===== src/rtl/branch_history_table_pkg.sv =====
// Shared LC-3b types plus the branch history table's counter type,
// counter encodings and the init/ready state encoding.
package lc3b_type;

    typedef logic [15:0] lc3b_word;

    // 2-bit direction counter; MSB set means predict taken.
    typedef logic [1:0] lc3b_bht_ctr;

    localparam lc3b_bht_ctr BHT_STRONG_NT = 2'b00;
    localparam lc3b_bht_ctr BHT_WEAK_NT   = 2'b01;
    localparam lc3b_bht_ctr BHT_WEAK_T    = 2'b10;
    localparam lc3b_bht_ctr BHT_STRONG_T  = 2'b11;

    // Table lifecycle: INIT while the clearing sweep runs, READY afterwards.
    typedef enum logic {
        BHT_INIT  = 1'b0,
        BHT_READY = 1'b1
    } bht_state_e;

endpackage


===== src/rtl/branch_history_table_sat_counter2.sv =====
// Saturating 2-bit counter step: moves one toward taken or not-taken,
// holding at 2'b11 / 2'b00 instead of wrapping. Purely combinational.
module sat_counter2
    import lc3b_type::*;
(
    input  lc3b_bht_ctr ctr,
    input  logic        taken,
    output lc3b_bht_ctr ctr_next
);

    // Next counter value, clamped at both ends.
    always_comb begin
        ctr_next = ctr;
        if (taken) begin
            if (ctr != BHT_STRONG_T) begin
                ctr_next = ctr + 2'b01;
            end
        end else begin
            if (ctr != BHT_STRONG_NT) begin
                ctr_next = ctr - 2'b01;
            end
        end
    end

endmodule


===== src/rtl/branch_history_table.sv =====
// Per-PC 2-bit direction predictor for the LC-3b fetch stage.
// Lookup is combinational from pc; training comes from resolved branches.
// After reset an ENTRIES-cycle sweep writes CTR_INIT to every counter.
// Optional build macro: BHT_GSHARE_EN -- XORs a non-speculative global
// history register into both the lookup and the update index.
//
// Handshake: upd_valid is a single-cycle strobe with no ready; an update is
// accepted only at a posedge where rst=0 and the table is READY. Updates
// presented during reset or the init sweep are dropped, never queued.
module branch_history_table
    import lc3b_type::*;
#(
    parameter int          ENTRIES  = 64,
    parameter lc3b_bht_ctr CTR_INIT = BHT_WEAK_NT
) (
    input  logic     clk,
    input  logic     rst,
    input  lc3b_word pc,
    output logic     pred_taken,
    output logic     pred_valid,
    input  logic     upd_valid,
    input  lc3b_word upd_pc,
    input  logic     upd_taken,
    output logic     init_busy
);

    localparam int IDX_W = $clog2(ENTRIES);

    bht_state_e        state_q, state_d;
    logic [IDX_W-1:0]  init_ptr_q, init_ptr_d;
    lc3b_bht_ctr       table_q [ENTRIES];
    lc3b_bht_ctr       table_d [ENTRIES];

    logic [IDX_W-1:0]  rd_idx;
    logic [IDX_W-1:0]  wr_idx;
    logic              upd_accept;
    lc3b_bht_ctr       upd_ctr_next;

    // pc[0] is always ignored (word aligned); high bits alias by design.
    logic unused_pc_bits;
    assign unused_pc_bits = ^{pc[15:IDX_W+1], pc[0], upd_pc[15:IDX_W+1], upd_pc[0]};

`ifdef BHT_GSHARE_EN
    logic [IDX_W-1:0]  ghr_q, ghr_d;

    // Both indices use the history as it stands before this cycle's shift.
    assign rd_idx = pc[IDX_W:1] ^ ghr_q;
    assign wr_idx = upd_pc[IDX_W:1] ^ ghr_q;
`else
    assign rd_idx = pc[IDX_W:1];
    assign wr_idx = upd_pc[IDX_W:1];
`endif

    // Prediction is meaningful only once the sweep has finished and reset is low.
    assign pred_valid = ~rst & (state_q == BHT_READY);
    assign init_busy  = ~pred_valid;
    // No bypass: a same-cycle update to rd_idx shows up next cycle.
    assign pred_taken = pred_valid & table_q[rd_idx][1];
    assign upd_accept = pred_valid & upd_valid;

    sat_counter2 u_sat_counter2 (
        .ctr      (table_q[wr_idx]),
        .taken    (upd_taken),
        .ctr_next (upd_ctr_next)
    );

    // Next state: sweep pointer advance, table writes and history shift.
    always_comb begin
        state_d    = state_q;
        init_ptr_d = init_ptr_q;
        table_d    = table_q;
`ifdef BHT_GSHARE_EN
        ghr_d      = ghr_q;
`endif
        if (!rst) begin
            unique case (state_q)
                BHT_INIT: begin
                    table_d[init_ptr_q] = CTR_INIT;
                    init_ptr_d          = init_ptr_q + 1'b1;
                    if (init_ptr_q == IDX_W'(ENTRIES - 1)) begin
                        state_d = BHT_READY;
                    end
                end
                BHT_READY: begin
                    if (upd_accept) begin
                        table_d[wr_idx] = upd_ctr_next;
`ifdef BHT_GSHARE_EN
                        ghr_d = {ghr_q[IDX_W-2:0], upd_taken};
`endif
                    end
                end
                default: state_d = BHT_INIT;
            endcase
        end
    end

    // Control registers: reset restarts the sweep from entry 0.
    always_ff @(posedge clk) begin
        if (rst) begin
            state_q    <= BHT_INIT;
            init_ptr_q <= '0;
`ifdef BHT_GSHARE_EN
            ghr_q      <= '0;
`endif
        end else begin
            state_q    <= state_d;
            init_ptr_q <= init_ptr_d;
`ifdef BHT_GSHARE_EN
            ghr_q      <= ghr_d;
`endif
        end
    end

    // Counter storage; cleared by the sweep rather than by reset.
    always_ff @(posedge clk) begin
        table_q <= table_d;
    end

endmodule


===== config.mk =====
export PLATFORM = asap7
export DESIGN_NAME = branch_history_table
export DESIGN_NICKNAME = d
export VERILOG_FILES = /design/src/rtl/branch_history_table_pkg.sv /design/src/rtl/branch_history_table_sat_counter2.sv /design/src/rtl/branch_history_table.sv
export SDC_FILE = /design/constraint.sdc
export NUM_CORES = 1
export LEC_CHECK = 0
export ABC_AREA = 0
export BUFFER_PORTS_ARGS = -buffer_cell BUFx4_ASAP7_75t_R
export CORE_AREA = 1 1 16.9 17.1
export CORNER = TC
export CTS_CLUSTER_DIAMETER = 20
export DETAILED_ROUTE_END_ITERATION = 12
export DIE_AREA = 0 0 17.9 18.1
export GPL_ROUTABILITY_DRIVEN = 0
export GPL_TIMING_DRIVEN = 0
export PLACE_DENSITY = 0.72
export SETUP_SLACK_MARGIN = 5.0
export SKIP_CTS_REPAIR_TIMING = 1
export SLEW_MARGIN = 5
export SYNTH_ARGS = -nofsm -noshare
export SYNTH_HDL_FRONTEND = slang
export SYNTH_HIERARCHICAL = 1
export SYNTH_MINIMUM_KEEP_SIZE = 0
export SYNTH_SLANG_ARGS = --single-unit

===== constraint.sdc =====
# times in ps, capacitances in fF
create_clock -name clk -period 1121 [get_ports clk]
set_input_delay 56.05 -clock clk [delete_from_list [all_inputs] [get_ports clk]]
set_output_delay 56.05 -clock clk [all_outputs]
set_load 5 [all_outputs]

==> flow_summary_export.csv, run 1 <==
group,metric,value,unit
outcome,status,"finished clean",
worst_setup_path,cp_max_fo,10,
synth,synth.area.top_cells,"DFFHQNx1, AO21x1, NAND2x1",
clock_network,tritoncts,"done",
routing,drtAntennaViolNets,0,
synth,synth_seq_cells,135,
worst_setup_path,critPathBufInv,4,
routing,routedWlPerCell,3.28,microns
final_layout,fin_area,136,sq um
clock_network,cts_buffers,17,
sta,maxSlewHeadroom,66.9,%
sta,hold_viol_final,0,
sta,final-setup-viol-count,0,
pwr,p_leak,126,nW
pwr,power_density,2880,mW/mm^2
sta,worst_slew_pin_slew,106,ps
placement,placed_cell_area,130,sq um
worst_setup_path,critical_path.slowest_cell,"OR2x2",
sta,fmax,2.17,GHz
placement,hpwl,2.99,mm
worst_setup_path,endpoint_kind,"register",
routing,dr.pass1.iters,4,
pwr,intPower,281,uW
pwr,p_sw_share,28.2,%
sta,tns,0,ps
placement,placedCellCount,1170,
floorplanning,fp.dieW,17.9,microns
floorplanning,rows,59,
sta,fin_crit_sh,41.1,%
sta,period_minus_slack,460,ps
pwr,power_frac_clock,42.5,%
sta,rsz0062_at_grt,"false",
global_route,grt_max_degree,17,
worst_setup_path,path_class,"primary input to register",
floorplanning,io_pins,39,
synth,ys_seq_area_share,31.6,%
worst_setup_path,max_stage_delay,50,ps
worst_setup_path,crit_required,1194,ps
floorplanning,start_util,49.4,%
floorplanning,coreArea,252,sq um
final_layout,final_nets,1108,
routing,post-route-drc-count,0,
pwr,finalPower,391,uW
pwr,seqPwrFrac,42.7,%
worst_setup_path,startpoint_type,"primary input",
global_route,grt_usage,14.4,%
routing,drtIter0Drc,415,
final_layout,diodes,0,
synth,synth_warnings,33,
synth,postSynthCellCount,1038,
final_layout,area_growth,9.09,%
routing,route.vias.total,10900,
global_route,grt_first_pass_wirelength,5.56,mm
global_route,gr-total-overflow,0,
clock_network,clock_path_buffers,2,
run,max-cap-violations,0,
routing,wirelength,3.94,mm
synth,ys.flop_type,"DFFHQNx1",
final_layout,utilization,53.9,%
min_path,hold_class,"primary input to register",
sta,timing.final.ws_setup,661,ps
pwr,power_frac_comb,14.8,%
synth,syn_area,125,sq um
clock_network,h-tree-depth,4,
clock_network,cts.sinks,135,
synth,async_reset_ff_share,0,%
synth,yosysTopAreaCellShare,31.6,%
synth,yosysTopAreaCell,"DFFHQNx1",
synth,synth_cell_types,42,
sta,fin_hold_ws,2.87,ps
routing,vias_per_cell,9.04,
floorplanning,die_y,18.1,microns
pwr,p_switching,110,uW
floorplanning,die_area,324,sq um
clock_network,clkTransAtPathRegs,17,ps
sta,fin_worst_skew,6.06,ps
global_route,grt_pass1_vias,9051,
synth,syn_nets,1074,
placement,dp_slack,598,ps
synth,synth.top_cells.by_count,"DFFHQNx1, AO21x1, INVx1, NAND2x1, BUFx2",
sta,drv_slew,0,
placement,port_buffers,14,
worst_setup_path,cp_cell_sequence,"BUFx4, BUFx12f, NAND2x1, OR2x2, OA222x2, OA211x2, OAI22x1, OR3x1, MAJx2, AND3x1, BUFx2, BUFx2, NAND2x1, OAI22x1",
final_layout,stdcell_count,1203,
final_layout,drive_gt1_share,28.1,%
clock_network,root_buffer,"BUFx4",
synth,yosysMostFrequentCell,"DFFHQNx1",
pwr,irDropWorstVdd,1.26,mV
clock_network,clk-insertion-delay-late,87,ps
worst_setup_path,cp.arrival,533,ps
synth,syn_area_per_cell,0.120,sq um
worst_setup_path,path_delay_family,"simple AND/OR/NAND/NOR gates",
[metal layers]
layer  GRT usage [%]  wire length (microns)  vias to the layer above
M1                 -                      -                     3806
M2              33.3                   1270                     5663
M3              27.8                   1800                     1241
M4              5.99                    741                      149
M5              3.34                    125                       16
M6                 0                     10                        0
M7                 0                      0                        -
[final timing paths]
kind                                   start     endpoint  slack (ps)  cells past startpoint
worst min-delay path                     rst      state_q           3                      3
worst max register to register  table_q[119]  table_q[53]         666                     12
worst max-delay path               upd_pc[3]  table_q[53]         661                     14
worst min register to register   table_q[34]  table_q[34]          53                      1
[flip-flops by register name (all words and copies together), names as in the netlist]
signal and flops:
state_q 1, init_ptr_q 6, table_q 128
[worst reg2reg max path: stages, from the launching register on]
cell and delay, ps:
DFFHQNx1 64, NAND2x1 12, OA211x2 37, AO221x1 33, OA31x2 25, OR4x1 39, OR3x1 44, MAJx2 38
AND3x1 24, BUFx2 41, BUFx2 45, NAND2x1 28, OAI22x1 17
[cell usage in the layout (no fill, tap or decap), drive strengths merged]
master and n:
AO222 5, AO21 134, NOR2 36, OA22 23, AO221 7, BUF 121, OR4 10, OR2 35
OAI22 15, AOI21 8, NAND3 2, NAND2 88, OA31 4, OA33 3, OR5 6, INV 135
AO22 4, CKINVDC 2, OA222 5, AND3 42, XNOR2 2, AND5 2, NOR3 1, AND4 6
OAI21 12, MAJ 2, OA211 24, AO32 61, AOI211 1, OA21 30, DFFHQN 135, AND2 28
OR3 51, AOI22 45
[final cells by class]
| type | instances | area (sq um) |
|---|---|---|
| Inverter | 126 | 5.63 |
| Buffer | 85 | 7.13 |
| Clock inverter | 11 | 1.63 |
| Multi-Input combinational cell | 692 | 72.5 |
| Timing Repair Buffer | 15 | 1.50 |
| Tap cell | 118 | 3.44 |
| Fill cell | 1311 | 116 |
| Sequential cell | 135 | 39.4 |
| Clock buffer | 21 | 4.75 |
[cells by family (layout without fill, tap and decap cells)]
family | Yosys count | after routing | share of synthesized area, %
AND/OR/NAND/NOR | 307 | 307 | 22.5
adder cells (fa/ha/maj) | 2 | 2 | 0.211
XOR/XNOR | 2 | 2 | 0.257
AO/OA/AOI/OAI | 381 | 381 | 35.2
buffers and inverters | 211 | 258 | 10.2
flip-flops | 135 | 135 | 31.6
[power groups by stage]
stage	clock network (mW)	registers (mW)	logic [mW]
after floorplan	0	0.170	0.0463
after global placement	0	0.171	0.0563
after detailed placement	0	0.171	0.0564
after CTS	0.165	0.167	0.0566
after global routing	0.170	0.167	0.0593
final	0.166	0.167	0.0580
No activity file was read; power rests on OpenSTA's default activity.
==> inputs of run 2 (changes only) <==
Clock period 1121 ps to 460 ps, I/O delays scaled along.
==> run 2 against run 1 <==
  * Cell count grew 0.50%
  * Worst setup slack worse by 650 ps
  * Die area unchanged
  * Clock skew barely moved
  * Core utilization increased by 0.18 points
  * Critical path depth is 3 lower
  * Routed wire length increased by 0.25%
  * Clock power is 140% higher
  * Non-clock buffer count up 6
  * Power grew 140%
  * Critical path type is now register to register
==> flow_summary_export.csv, run 2 (synthesis results as in run 1) <==
group,metric,value,unit
clock_network,tritoncts,"done",
floorplanning,coreArea,252,sq um
routing,route.vias.total,10900,
routing,vias_per_cell,9.00,
worst_setup_path,cp.arrival,525,ps
floorplanning,fp.dieW,17.9,microns
sta,hold_viol_final,0,
floorplanning,io_pins,39,
routing,routedWlPerCell,3.27,microns
placement,dp_slack,-30.1,ps
sta,fin_crit_sh,97.1,%
final_layout,ff_latch_area,39.4,sq um
pwr,irDropWorstVdd,3.09,mV
clock_network,clkTransAtPathRegs,18,ps
global_route,grt_max_degree,17,
global_route,gr-total-overflow,0,
min_path,hold_class,"primary input to register",
sta,rsz0062_at_grt,"false",
floorplanning,die_y,18.1,microns
sta,drv_slew,0,
routing,drtAntennaViolNets,0,
clock_network,root_buffer,"BUFx4",
sta,maxSlewHeadroom,65.5,%
final_layout,multi_input_area,72.5,sq um
clock_network,cts_buffers,17,
global_route,grt_usage,14.4,%
clock_network,cts.sinks,135,
sta,fin_worst_skew,6.07,ps
sta,fmax,2.24,GHz
floorplanning,rows,59,
routing,wirelength,3.95,mm
pwr,p_leak,127,nW
final_layout,stdcell_count,1209,
final_layout,layout.cells.most_common,"DFFHQNx1",
placement,port_buffers,14,
routing,drtIter0Drc,382,
final_layout,drive_gt1_share,28.5,%
outcome,status,"finished clean",
worst_setup_path,endpoint_kind,"register",
final_layout,final_cell_mix,"DFFHQNx1, AO21x1, INVx1, NAND2x1, BUFx2",
pwr,p_sw_share,28.3,%
final_layout,diodes,0,
final_layout,fin_area,136,sq um
clock_network,clk-insertion-delay-late,87,ps
run,max-cap-violations,0,
worst_setup_path,path_class,"register to register",
worst_setup_path,crit_required,539,ps
final_layout,reg.largest.list,"table_q (128), init_ptr_q (6), state_q (1)",
global_route,grt_first_pass_wirelength,5.56,mm
routing,dr.pass1.iters,6,
placement,placedCellCount,1170,
sta,final-setup-viol-count,0,
sta,timing.final.ws_setup,13.4,ps
final_layout,fillers,1308,
pwr,seqPwrFrac,42.6,%
final_layout,area_growth,9.45,%
clock_network,h-tree-depth,4,
clock_network,clock_path_buffers,2,
final_layout,largest_register_ffs,128,
pwr,power_density,7000,mW/mm^2
placement,placed_cell_area,130,sq um
worst_setup_path,cp_max_fo,10,
worst_setup_path,startpoint_type,"register",
pwr,intPower,684,uW
global_route,grt_pass1_vias,9051,
routing,post-route-drc-count,0,
pwr,p_switching,270,uW
final_layout,largest_register,"table_q",
placement,hpwl,2.99,mm
pwr,power_frac_comb,14.9,%
floorplanning,die_area,324,sq um
sta,period_minus_slack,447,ps
floorplanning,start_util,49.4,%
final_layout,final_nets,1114,
sta,worst_slew_pin_slew,110,ps
pwr,finalPower,955,uW
pwr,power_frac_clock,42.5,%
## run 2: cell type report
cell class	instances	share of cell area, %
multi-input combinational	692	53.2
sequential	135	28.9
buffer	85	5.24
inverter	126	4.13
clock buffer	21	3.48
tap	118	2.52
timing repair buffer	21	1.42
clock inverter	11	1.20
## run 2: path summary, 6_finish.rpt
check	from	to	slack, ps	depth (start not counted)
max	table_q[119]	table_q[69]	13	11
min	rst	init_ptr_q[2]	1	4
max reg2reg	table_q[119]	table_q[69]	13	11
min reg2reg	table_q[57]	table_q[57]	53	1
## run 2: worst max-delay path, cell delays in order (launching register included)
cell and delay (ps):
DFFHQNx1 64, NAND2x1 12, OA211x2 37, AO221x1 32, OA31x2 25, OR4x1 39
OR3x1 44, MAJx2 38, AND3x1 23, BUFx2 40, BUFx2 41, AO32x1 38
## run 2: power groups by stage
stage               combinational, mW  clock [mW]  sequential (mW)
finish                          0.142       0.406            0.406
detailed placement              0.137           0            0.418
floorplan                       0.113           0            0.414
global route                    0.145       0.414            0.407
global placement                0.137           0            0.417
CTS                             0.138       0.403            0.407
## run 2: layer usage
metal / wire length, microns / GRT usage, %
M7: 0 / 0
M6: 4 / 0
M5: 122 / 3.34
M4: 738 / 5.99
M3: 1800 / 27.8
M2: 1290 / 33.3
## run 2: per-stage QoR
step	utilization [%]	setup TNS, ps	hold WS (ps)
after floorplan	-	0	20.2
after global placement	51.4	-1611	45.6
after detailed placement	51.4	-1704	46.2
after CTS	53.9	0	-44.7
after global routing	54.1	0	2.50
final	54.1	0	1.43
